File: config.mk
export PLATFORM = ihp-sg13g2
export DESIGN_NAME = spike_sample_feeder
export DESIGN_NICKNAME = d
export VERILOG_FILES = /design/src/rtl/spike_sample_feeder.sv
export SDC_FILE = /design/constraint.sdc
export NUM_CORES = 1
export LEC_CHECK = 0
export BUFFER_PORTS_ARGS = -buffer_cell sg13g2_buf_1
export CAP_MARGIN = 25
export CORE_MARGIN = 20
export CORE_UTILIZATION = 55
export CTS_CLUSTER_DIAMETER = 60
export CTS_CLUSTER_SIZE = 8
export DETAILED_ROUTE_END_ITERATION = 10
export PLACE_DENSITY_LB_ADDON = 0.2
export SYNTH_ARGS = -nofsm -noshare
export SYNTH_HDL_FRONTEND = slang
export SYNTH_SLANG_ARGS = --single-unit
File: constraint.sdc
create_clock -name clk -period 2.4 [get_ports clk]
set_input_delay 0.48 -clock clk [delete_from_list [all_inputs] [get_ports clk]]
set_output_delay 0.48 -clock clk [all_outputs]
set_load 0.02 [all_outputs]
File: src/rtl/spike_sample_feeder.sv
// Spike sample feeder: source end of the network input-sample handshake.
// Host-written spike vectors are queued in a small FIFO; one vector at a time
// is held in a presentation register that drives in_spikes / sample_ready.
// Each rising edge of the network's sample strobe consumes the presented
// vector and pulls the next one from the FIFO.
module spike_sample_feeder #(
  parameter int N_INPUTS = 4,
  parameter int DEPTH    = 8,
  parameter int PTR_W    = 3
) (
  input  logic                clk,
  input  logic                rst,
  input  logic                wr_valid,
  input  logic [N_INPUTS-1:0] wr_data,
  output logic                wr_ready,
  input  logic                flush,
  input  logic                sample,
  output logic                sample_ready,
  output logic [N_INPUTS-1:0] in_spikes,
  output logic [PTR_W:0]      level,
  output logic                overflow,
  output logic                underrun
);

  localparam logic [PTR_W:0] LEVEL_FULL = (PTR_W+1)'(DEPTH);

  // FIFO storage and bookkeeping
  logic [N_INPUTS-1:0] mem_q [DEPTH];
  logic [PTR_W-1:0]    wr_ptr_q, wr_ptr_d;
  logic [PTR_W-1:0]    rd_ptr_q, rd_ptr_d;
  logic [PTR_W:0]      level_q,  level_d;

  // Presentation register and status flags
  logic [N_INPUTS-1:0] cur_q, cur_d;
  logic                cur_vld_q, cur_vld_d;
  logic                overflow_q, overflow_d;
  logic                underrun_q, underrun_d;
  logic                sample_q;

  logic rise;
  logic have_data;
  logic push;
  logic pop;
  logic starve;

  // wr_ready looks only at the registered level, so a pop in the same cycle
  // never lets a write into a full FIFO.
  assign wr_ready  = (level_q != LEVEL_FULL);
  assign rise      = sample & ~sample_q;
  assign have_data = (level_q != '0);
  assign push      = ~flush & wr_valid & wr_ready;
  // Pop to fill an empty presentation slot (LOAD) or on a strobe edge (ADVANCE).
  assign pop       = ~flush & have_data & (rise | ~cur_vld_q);
  assign starve    = ~flush & rise & ~have_data;

  // Next-state logic for pointers, occupancy, presented vector and flags
  always_comb begin
    // NOTE: every output of this block gets a default first so no path leaves
    // a variable unassigned, which would infer a latch.
    wr_ptr_d   = wr_ptr_q;
    rd_ptr_d   = rd_ptr_q;
    level_d    = level_q;
    cur_d      = cur_q;
    cur_vld_d  = cur_vld_q;
    overflow_d = overflow_q;
    underrun_d = underrun_q;

    if (flush) begin
      wr_ptr_d   = '0;
      rd_ptr_d   = '0;
      level_d    = '0;
      cur_d      = '0;
      cur_vld_d  = 1'b0;
      overflow_d = 1'b0;
      underrun_d = 1'b0;
    end else begin
      if (push) begin
        wr_ptr_d = wr_ptr_q + PTR_W'(1);
      end
      if (wr_valid && !wr_ready) begin
        overflow_d = 1'b1;
      end

      if (pop) begin
        // Reads the old head, so a push into the same slot this cycle is safe.
        rd_ptr_d  = rd_ptr_q + PTR_W'(1);
        cur_d     = mem_q[rd_ptr_q];
        cur_vld_d = 1'b1;
      end else if (starve) begin
        cur_d      = '0;
        cur_vld_d  = 1'b0;
        underrun_d = 1'b1;
      end

      unique case ({push, pop})
        2'b10:   level_d = level_q + (PTR_W+1)'(1);
        2'b01:   level_d = level_q - (PTR_W+1)'(1);
        default: level_d = level_q;
      endcase
    end
  end

  // State registers with asynchronous reset
  always_ff @(posedge clk or posedge rst) begin
    // NOTE: sequential state uses non-blocking assignments so every register
    // samples the pre-edge values regardless of statement order.
    if (rst) begin
      wr_ptr_q   <= '0;
      rd_ptr_q   <= '0;
      level_q    <= '0;
      cur_q      <= '0;
      cur_vld_q  <= 1'b0;
      overflow_q <= 1'b0;
      underrun_q <= 1'b0;
      sample_q   <= 1'b0;
    end else begin
      wr_ptr_q   <= wr_ptr_d;
      rd_ptr_q   <= rd_ptr_d;
      level_q    <= level_d;
      cur_q      <= cur_d;
      cur_vld_q  <= cur_vld_d;
      overflow_q <= overflow_d;
      underrun_q <= underrun_d;
      // Edge detector keeps tracking through flush cycles.
      sample_q   <= sample;
    end
  end

  // FIFO storage write port
  always_ff @(posedge clk) begin
    // NOTE: the storage array has no reset; level and pointers alone decide
    // which entries are meaningful, so stale contents are never observed.
    if (push) begin
      mem_q[wr_ptr_q] <= wr_data;
    end
  end

  assign sample_ready = cur_vld_q;
  assign in_spikes    = cur_q;
  assign level        = level_q;
  assign overflow     = overflow_q;
  assign underrun     = underrun_q;

  // Occupancy can never pass DEPTH nor pop from an empty FIFO.
  a_level_bound: assert property (@(posedge clk) disable iff (rst)
    level_q <= LEVEL_FULL);
  a_no_empty_pop: assert property (@(posedge clk) disable iff (rst)
    !(pop && !have_data));

endmodule

After elaboration in Yosys (flattened, before gate mapping)
Memories as Yosys holds them, arrays and structs flattened.
Index checks and enable logic that the tools add are counted.
{"block": "word_totals", "out_inout_bits": 12, "inputBits": 9, "ff_bits": 18, "word_cells": 58, "mem_count": 1, "ramBits": 32}
{"memory": "mem_q", "words": 8, "width": 4, "read_ports": 1, "rd_ports_with_merged_regs": 0, "write_ports": 1, "line": "28", "text": "logic [N_INPUTS-1:0] mem_q [DEPTH];"}
{"block": "op_classes", "muxes": 19, "addsub": 4, "eq_ne": 4, "bitwise": 12, "n_reduce_logical": 10}
{"cell": "$mux W4", "count": 4}
{"cell": "$mux W3", "count": 4}
{"cell": "$mux W1", "count": 10}
{"cell": "$pmux W4 S2", "count": 1}
{"cell": "$reduce_bool A2 Y1", "count": 4}
{"cell": "$and A1 B1 Y1", "count": 7}
{"cell": "$add A3 B1 Y3 const B", "count": 2}
{"cell": "$reduce_bool A3 Y1", "count": 2}
{"cell": "$add A4 B1 Y4 const B", "count": 1}
{"cell": "$ne A4 B4 Y1 const B", "count": 1}
{"cell": "$not A1 Y1", "count": 4}
{"cell": "$reduce_bool A4 Y1", "count": 1}
{"cell": "$sub A4 B1 Y4 const B", "count": 1}
{"cell": "$eq A2 B1 Y1 const B", "count": 1}
{"cell": "$eq A2 B2 Y1 const B", "count": 1}
{"cell": "$ne A2 B2 Y1 const B", "count": 1}
{"cell": "$reduce_and A2 Y1", "count": 1}
{"cell": "$logic_and A1 B1 Y1", "count": 1}
{"cell": "$logic_not A1 Y1", "count": 1}
{"cell": "$or A1 B1 Y1", "count": 1}

Longest topological paths before layout
Gate-level depths: netlist (run 1).
{"block": "logic_depth", "word_depth": 7, "mapped_depth": 7, "ltp_nobuf": 5}

Least setup slack after synthesis (run 1)
Ideal clock, no wire load.
{"block": "synth_path", "kind": "input -> register", "from": "input wr_valid", "to": "memory mem_q[6][0]", "setup_time_ns": 0.118, "n_path_buf": 0, "slack_ns": 1.047, "t_required_ns": 2.282, "arrival_time_ns": 1.235, "cell_stages": 5, "cell_sequence": "inv_1 -> a21oi_2 -> nor2b_2 -> nand4_1 -> mux2_1"}
{"block": "synth_via", "elab_chain_cells": 4}
{"element": "start: declaration", "line": "13", "text": "input logic wr_valid,"}
{"element": "$and A1 B1 Y1 (2 in series)", "line": "51", "text": "assign push = ~flush & wr_valid & wr_ready;"}
{"element": "$mux W1", "line": "133", "text": "if (push) begin"}
{"element": "$mux W1 (not written as such)", "line": "134", "text": "mem_q[wr_ptr_q] <= wr_data;"}
{"element": "end: declaration", "line": "28"}
Every way passes these cells.

Final worst setup path (run 1)
{"block": "layout_path", "from": "register level_q[1] (netlist: level[1])", "to": "output wr_ready"}
{"block": "layout_via", "elab_chain_cells": 1}
{"element": "start: declaration", "line": "31", "text": "logic [PTR_W:0] level_q, level_d;"}
{"element": "start signal: assignment", "line": "119", "text": "level_q <= level_d;"}
{"element": "$ne A4 B4 Y1", "line": "48", "text": "assign wr_ready = (level_q != LEVEL_FULL);"}
{"element": "end: declaration", "line": "15", "text": "output logic wr_ready,"}
Every way passes these cells.

==> results of run 1 <==
per-layer routing:
metal / vias to the layer above / track usage, %
Metal1: 814 / -
Metal2: 689 / 14.1
Metal3: 17 / 9.89
Metal4: 0 / 0.0291
Metal5: - / 0
critical path, delay by kind of cell (launching register included):
kind / cells / cell delay, ns
buf+inv: 2 / 0.25
simple gates: 2 / 0.27
flops: 1 / 0.20
synth_stat cells:
cell type	number	area, µm²
a21oi_1	11	99.8
a221oi_1	1	14.5
and2_1	3	27.2
nor2_1	15	109
nor4_1	1	10.9
inv_1	6	32.7
nand2b_1	2	18.1
nand2_1	10	72.6
nand3_1	8	72.6
or3_1	1	12.7
nand3b_1	1	12.7
nor2b_2	1	12.7
a21oi_2	1	14.5
buf_8	1	23.6
buf_1	5	36.3
nor3_2	1	16.3
dfrbpq_1	50	2450
o21ai_1	5	45.4
xor2_1	3	43.5
xnor2_1	4	58.1
mux2_1	34	617
nand4_1	2	21.8
nor3_1	4	36.3
buf_2	1	9.07
mux4_1	8	305
a21o_1	1	12.7
or2_1	1	9.07
buf_4	1	14.5
tiehi	1	7.26
nor2b_1	7	63.5
sequential cells by signal, indices dropped and copies added (netlist names):
signal,count
in_spikes,4
overflow,1
sample_ready,1
level,4
rd_ptr_q,3
underrun,1
sample_q,1
mem_q,32
wr_ptr_q,3
layout by cell type (no fill, tap or decap), types with 2 or more instances in the layout:
cell / n
dfrbpq_1: 50
inv_1: 12
mux4_1: 8
xor2_1: 3
nor3_1: 4
mux2_1: 34
nor2_1: 15
tiehi: 32
nand3_1: 8
buf_4: 9
nand2_1: 10
buf_1: 29
a21oi_1: 11
and2_1: 3
nor2b_1: 7
o21ai_1: 5
nand4_1: 2
nand2b_1: 2
xnor2_1: 4
through the flow:
stage                     utilization [%]  setup slack, ns
final                                65.6            0.973
after global routing                 65.6            0.790
after CTS                            65.6            0.952
after detailed placement             63.4            0.806
after global placement               63.4            0.814
after floorplan                         -             1.05
layout make-up:
class / count / area share (%)
Tie cell: 32 / 4.84
Timing Repair Buffer: 29 / 4.39
Clock buffer: 9 / 2.73
Inverter: 6 / 0.681
Sequential cell: 50 / 51.1
Multi-Input combinational cell: 125 / 35.6
Clock inverter: 6 / 0.681
power by group:
part	switching (mW)	internal, mW	total (mW)
Combinational	0.206	0.193	0.398
Clock	0.178	0.146	0.324
Sequential	0.0698	1.33	1.40
Total	0.454	1.67	2.12
path summary, 6_finish.rpt:
| path | from | to | slack, ns |
|---|---|---|---|
| worst max-delay path | level[1] | wr_ready | 0.97 |
| worst min-delay path | in_spikes[0] | in_spikes[0] | 0.29 |
| worst max register to register | level[0] | in_spikes[3] | 0.99 |
| worst min register to register | in_spikes[0] | in_spikes[0] | 0.29 |
| max in group asynchronous | rst | wr_ptr_q[0] | 1.33 |
| min in group asynchronous | rst | in_spikes[2] | 0.59 |
logic make-up after synthesis:
group	count (synthesis)
xor gates and xnor gates	7
buffers and inverters	14
and+or+nand+nor	57
muxes	42
DFF	50
other	1
AOI/OAI and AO/OA	19
==> results.json, run 1 <==
{
  "outcome": "completed",
  "muxShareOfSynthArea_pct": 21.5,
  "cts_tree": "built",
  "cp.required_ns": 1.92,
  "clock_latency_ns": 0.24,
  "via_per_inst": 5.91,
  "cp_data_arrival_time_ns": 0.95,
  "min_path_cells": 2,
  "synth-compound-area-share_pct": 4.37,
  "wire_per_inst_um": 24.3,
  "area_growth_pct": 12.0,
  "seq_area_frac_synth_pct": 57.3,
  "slowest_delay_ns": 0.20,
  "nFillCells": 333,
  "critPathSlowestCell": "dfrbpq_1",
  "ant_nets": 0,
  "critPathKind": "flop to output port",
  "routed_wl_um": 6240,
  "antenna_found_initial": 0,
  "dr.first_iter.drc_count": 81,
  "cts.root.buffer_cell": "buf_4",
  "rsz0062_at_grt": "false",
  "cts_made_buffers": 9,
  "dpl.hpwl_um": 4870,
  "syn_inst": 190,
  "diodes": 0,
  "worstPathMaxFanout": 6,
  "die_y_um": 128,
  "reg2reg_depth": 6,
  "synth_xor_area_share_pct": 2.37,
  "cts.htree.levels": 3,
  "finClkSkew_ns": 0.00712,
  "metal3_length_um": 2990,
  "critPathLaunchType": "flop",
  "drive_gt1_share_pct": 4.67,
  "start_util_pct": 58.6,
  "finalPower_mw": 2.12,
  "dp_cells": 242,
  "drv_fanout": 0,
  "worst_pin_slew_ns": 0.419,
  "yosys_warnings": 1,
  "cts_sinks": 50,
  "cts.path.max_buffers": 2,
  "slew_viol_final": 0,
  "dieArea_um2": 16400,
  "io_pins": 21,
  "port_buffers": 20,
  "path_cells": "buf_1, nor3_2, nand2_1, buf_1",
  "hold_class": "flop to flop",
  "stdcell_count": 257,
  "nWellTaps": 0,
  "irDropWorstVdd_uv": 3190,
  "overflow": 0,
  "syn_area_per_cell_um2": 22.5,
  "postLayoutCellArea_um2": 4790,
  "cp_common_cell": "buf_1",
  "relSlewSlack_pct": 83.3,
  "clkTransAtPathRegs_ns": 0.05,
  "cts_hold_buf": 0,
  "multi_input_area_um2": 1710,
  "drv_cap": 0,
  "grt_max_degree": 9,
  "core_area_um2": 7300,
  "max_freq_mhz": 701,
  "routed.top_layer": "Metal4",
  "yosys.area_share.simple_pct": 11.6,
  "leakage_nw": 183,
  "postCtsSetupBuffers": 0,
  "syn_area_um2": 4280,
  "fin_nets": 262,
  "place.gp.congestion": 0.463,
  "hold_ws_ns": 0.286,
  "setup_violations": 0,
  "track_usage_pct": 5.88,
  "cp-end-kind": "output port",
  "num_vias": 1520,
  "routed-wl-metal4_um": 133,
  "tns_ns": 0,
  "cts_resized": 0,
  "wl_metal2_um": 3120,
  "placed_cell_area_um2": 4630,
  "powerDensity_nw_per_um2": 443,
  "min_period_over_period_pct": 59.5,
  "fp-row-count": 22,
  "die_w_um": 128,
  "ys_ff_latch": 50,
  "fin_crit_ns": 1.43,
  "seqCellArea_um2": 2450,
  "final_hold_viol_count": 0,
  "grt_first_pass_wirelength_um": 10400,
  "synth_comb_area_leader": "multiplexers",
  "grt_pass1_vias": 1716,
  "route.detailed.drc": 0,
  "yosysUniqueCellTypes": 30,
  "first_pass_iters": 4
}
(Power assumes the default switching activity.)
==> run 2, diff against run 1 <==
Settings changed: CORE_UTILIZATION 55 to 53.
Clock period 2.4 ns to 1.1 ns, I/O delays scaled along.
==> run 2 against run 1 <==
Compared with the run above:
- die area up 2.6%
- total power is 130% higher
- non-clock buffer count rose by 33
- combinational power rose to 2.6 times the previous value
- count of clock-buffer cells in the layout unchanged
- largest cell class unchanged
- clock skew rose by 0.0037 ns
- wire length rose by 10%
- critical endpoint unchanged
- sequential cell count did not move
- clock power increased by 120%
- sequential share of layout area is 3.7 points lower
- setup slack lost 0.92 ns
- register-to-register slack worse by 0.94 ns
==> results.json, run 2 (synthesis results as in run 1) <==
{
  "drv_cap": 0,
  "drv_fanout": 0,
  "worstPathMaxFanout": 3,
  "cts.path.max_buffers": 2,
  "dr.first_iter.drc_count": 102,
  "route.detailed.drc": 0,
  "num_vias": 1616,
  "clock_latency_ns": 0.23,
  "routed_wl_um": 6870,
  "die_w_um": 130,
  "overflow": 0,
  "track_usage_pct": 5.87,
  "die_y_um": 130,
  "tns_ns": 0,
  "cts.htree.levels": 3,
  "grt_pass1_vias": 1680,
  "outcome": "completed",
  "cts.root.buffer_cell": "buf_4",
  "cts_tree": "built",
  "ff2ff_setup_slack_ns": 0.05,
  "place.gp.congestion": 0.515,
  "fp-row-count": 23,
  "grt_first_pass_wirelength_um": 10800,
  "fin_nets": 295,
  "cp-end-kind": "output port",
  "cts_made_buffers": 9,
  "core_area_um2": 7760,
  "dpl.hpwl_um": 5150,
  "nFillCells": 364,
  "rsz0062_at_grt": "true",
  "critPathKind": "flop to output port",
  "dieArea_um2": 16900,
  "cp.required_ns": 0.88,
  "area_growth_pct": 21.2,
  "leakage_nw": 189,
  "first_pass_iters": 4,
  "powerDensity_nw_per_um2": 922,
  "clkTransAtPathRegs_ns": 0.05,
  "wire_per_inst_um": 23.7,
  "setup_violations": 0,
  "max_freq_mhz": 955,
  "antenna_found_initial": 0,
  "cts_sinks": 50,
  "seqCellArea_um2": 2460,
  "critPathLaunchType": "flop",
  "io_pins": 21,
  "port_buffers": 20,
  "stdcell_count": 290,
  "start_util_pct": 55.1,
  "final_cell_mix": "buf_1 (47), dfrbpq_1 (45), mux2_1 (34)",
  "cp_data_arrival_time_ns": 0.83,
  "min-delay-start": "sample",
  "drive_gt1_share_pct": 14.1,
  "relSlewSlack_pct": 90.7,
  "worst_pin_slew_ns": 0.234,
  "top_register": "mem_q",
  "ant_nets": 0,
  "hold_ws_ns": 0.102,
  "fin_crit_ns": 1.05,
  "irDropWorstVdd_uv": 6830,
  "via_per_inst": 5.57,
  "layout_commonest_cell": "buf_1",
  "min_period_over_period_pct": 95.1,
  "finClkSkew_ns": 0.0108,
  "final_hold_viol_count": 0,
  "hold_class": "primary input to flop",
  "largest_reg_flops": 32,
  "nWellTaps": 0,
  "startpoint": "level[0]",
  "r2r-start": "sample_q",
  "diodes": 0,
  "dp_cells": 266,
  "slew_viol_final": 0,
  "grt_max_degree": 9,
  "multi_input_area_um2": 1750
}
==> run 2: cell types whose count changed in the layout (fill, tap and decap cells not counted), sizes merged <==
| cell | change |
|---|---|
| buf | +33 |
==> run 2: worst paths after layout <==
| path | cells after the start | to |
|---|---|---|
| max in group asynchronous | 3 | in_spikes[3] |
| worst max register to register | 6 | level[2] |
| worst min-delay path | 1 | sample_q |
| min in group asynchronous | 2 | in_spikes[0] |
| worst min register to register | 2 | in_spikes[3] |
| worst max-delay path | 4 | wr_ready |
==> run 2: routing by layer <==
layer	up-vias	wire length [µm]	share of wire (%)	track usage [%]
Metal5	-	0	0	0
Metal4	0	137	2.0	0
Metal3	18	3220	47	9.53
Metal2	713	3520	51	14.6
Metal1	885	-	-	-
==> run 2: cell type report <==
type / instances / share of cell area [%]
Sequential cell: 50 / 47.4
Multi-Input combinational cell: 125 / 33.8
Timing Repair Buffer: 62 / 10.5
Tie cell: 32 / 4.48
Clock buffer: 9 / 2.52
Clock inverter: 6 / 0.630
Inverter: 6 / 0.630
==> run 2: worst max-delay path, cell delays in order, from the launching register on <==
cell and delay [ns]:
dfrbpq_2 0.20, nor3_2 0.14, buf_2 0.12, nand2_2 0.06
buf_8 0.08
==> run 2: power by group <==
group / internal [mW] / total, mW / switching, mW
sequential: 2.91 / 3.05 / 0.145
combinational: 0.517 / 1.02 / 0.499
clock: 0.318 / 0.714 / 0.396
==> run 2: stage by stage <==
step	total power, mW	util, %	cell area, µm²	setup slack, ns
floorplan	3.74	-	4520	-0.0719
global route	5.00	66.8	5190	-0.0336
CTS	4.73	64.9	5040	0.0136
detailed placement	4.02	62.6	4860	-0.0688
finish	4.78	66.8	5190	0.0534
global placement	4.00	62.6	4860	-0.0418
==> run 2: what timing repair did <==
action,in CTS,in global routing
pin swaps,1,9
hold buffers,0,0
resized for setup,3,13
setup endpoints to repair,5,36
setup buffers,0,10
==> run 3, diff against run 2 <==
Settings changed: CORE_UTILIZATION 53 to 45, CTS_CLUSTER_SIZE 8 to not set.
==> run 3 against run 2 <==
Compared with the run above:
- total power increased by 0.29%
- wire length shrank 4.8%
- hold slack lost 0.0070 ns
- setup slack got worse by 0.026 ns
- critical path depth unchanged
- sequential cell count is the same
- sequential share of layout area up 0.96 points
- register-to-register slack hardly changed
- combinational power hardly changed
- largest cell class unchanged
==> results.json, run 3 (synthesis results as in run 1) <==
{
  "min-delay-start": "sample",
  "layout_commonest_cell": "buf_1",
  "relSlewSlack_pct": 89.7,
  "overflow": 0,
  "grt_max_degree": 9,
  "route.detailed.drc": 0,
  "cts_sinks": 50,
  "reg2reg_depth": 6,
  "place.gp.congestion": 0.483,
  "die_w_um": 138,
  "rsz0062_at_grt": "true",
  "wl_metal2_um": 3380,
  "clkTransAtPathRegs_ns": 0.05,
  "dieArea_um2": 18900,
  "dp_slack_ns": -0.0440,
  "ant_nets": 0,
  "min_path_cells": 1,
  "final_hold_viol_count": 0,
  "p_sw_share_pct": 21.7,
  "cts.path.max_buffers": 2,
  "max_freq_mhz": 933,
  "leakage_nw": 280,
  "core_area_um2": 9160,
  "finClkSkew_ns": 0.00484,
  "p_clk_share_pct": 14.9,
  "io_pins": 21,
  "worst_pin_slew_ns": 0.259,
  "worstPathMaxFanout": 3,
  "min_period_over_period_pct": 97.5,
  "first_pass_iters": 4,
  "whs_endpoint": "sample_q",
  "cts.root.buffer_cell": "buf_4",
  "cts_tree": "built",
  "hold_class": "primary input to flop",
  "cp.required_ns": 0.88,
  "cp_data_arrival_time_ns": 0.85,
  "cts.htree.levels": 3,
  "dr.first_iter.drc_count": 35,
  "antenna_found_initial": 0,
  "intPower_mw": 3.75,
  "drv_cap": 0,
  "tns_ns": 0,
  "slew_viol_final": 0,
  "metal3_length_um": 3110,
  "via_per_inst": 5.40,
  "powerDensity_nw_per_um2": 944,
  "routed_wl_um": 6540,
  "die_y_um": 138,
  "r2r-start": "level[1]",
  "fp-row-count": 25,
  "hold_ws_ns": 0.0948,
  "ff2ff_setup_slack_ns": 0.04,
  "start_util_pct": 46.7,
  "stdcell_count": 286,
  "dpl.hpwl_um": 4910,
  "cp-end-kind": "output port",
  "drive_gt1_share_pct": 10.8,
  "num_vias": 1545,
  "fin_nets": 291,
  "dp_cells": 261,
  "drv_fanout": 0,
  "pwr-share-comb_pct": 21.4,
  "port_buffers": 20,
  "irDropWorstVdd_uv": 7340,
  "fin_crit_ns": 1.07,
  "finalPower_mw": 4.80,
  "grt_pass1_vias": 1689,
  "setup_slack_ns": 0.0277,
  "critPathKind": "flop to output port",
  "cts_hold_buf": 0,
  "area_growth_pct": 18.7,
  "largest_reg_flops": 32,
  "p_seq_share_pct": 63.7,
  "critPathLaunchType": "flop",
  "cts_made_buffers": 9,
  "r2r-end": "level[2]",
  "grt_first_pass_wirelength_um": 10400,
  "clock_latency_ns": 0.23,
  "p_sw_mw": 1.04,
  "routed-wl-metal4_um": 44,
  "final_cell_mix": "buf_1 (49), dfrbpq_1 (46), mux2_1 (34)",
  "setup_violations": 0,
  "diodes": 0,
  "nWellTaps": 0,
  "track_usage_pct": 4.97,
  "outcome": "completed",
  "top_register": "mem_q",
  "wire_per_inst_um": 22.9
}
[run 3: cell count changes in the layout (fill, tap and decap cells not counted)]
cell,delta
and2_1,+1
and2_2,-1
buf_1,+2
buf_2,-1
buf_4,-2
buf_8,-3
dfrbpq_1,+1
dfrbpq_2,-1
nand2_1,+2
nand2_2,-2
nand2b_1,-1
nand2b_2,+1
nor3_1,+1
nor3_2,-1
[run 3: final cells by class]
cell class	count	area (µm²)
Multi-Input combinational cell	125	1740
Tie cell	32	232
Clock buffer	9	131
Inverter	6	32.7
Fill cell	491	4080
Clock inverter	6	32.7
Timing Repair Buffer	58	452
Sequential cell	50	2460
[run 3: how the worst max path moves through the flow]
stage / startpoint / endpoint / slack [ns] / cells after the start
2_1_floorplan: level[0] / mem_q[6][0] / -0.07 / 6
3_3_place_gp: sample / level[2] / -0.05 / 7
3_5_place_dp: sample / level[2] / -0.04 / 7
4_1_cts: level[1] / wr_ready / 0.01 / 4
5_1_grt: level[1] / wr_ready / -0.03 / 4
6_report: level[1] / wr_ready / 0.03 / 4
[run 3: power by group through the flow]
| stage | registers (mW) | clock network, mW | logic (mW) |
|---|---|---|---|
| after detailed placement | 3.10 | 0 | 0.921 |
| after global placement | 3.10 | 0 | 0.911 |
| after global routing | 3.08 | 0.805 | 1.13 |
| after floorplan | 3.11 | 0 | 0.632 |
| after CTS | 3.07 | 0.742 | 0.929 |
| final | 3.06 | 0.716 | 1.03 |
[run 3: per-layer routing]
| layer | vias up | global-route usage (%) | share of wire (%) |
|---|---|---|---|
| Metal1 | 874 | - | - |
| Metal2 | 658 | 11.6 | 52 |
| Metal3 | 13 | 8.62 | 48 |
| Metal4 | 0 | 0 | 0.67 |
| Metal5 | - | 0 | 0 |
[run 3: worst max-delay path, cell delays in order, from the launching register on]
cell	delay (ns)
dfrbpq_2	0.20
nor3_2	0.15
buf_1	0.11
nand2_1	0.05
buf_2	0.10
[run 3: through the flow]
| step | instance area, µm² | utilization, % |
|---|---|---|
| 3_5_place_dp | 4810 | 52.5 |
| 3_3_place_gp | 4810 | 52.5 |
| 5_1_grt | 5080 | 55.4 |
| 6_report | 5080 | 55.4 |
| 2_1_floorplan | 4520 | - |
| 4_1_cts | 4980 | 54.3 |
[run 3: timing repair]
| action | CTS | global route |
|---|---|---|
| pin swaps | 1 | 4 |
| setup endpoints to repair | 5 | 39 |
| gates resized for setup | 2 | 6 |
| endpoints found under the hold margin | 0 | 0 |
| setup buffers | 0 | 10 |
| gates cloned | 0 | 0 |
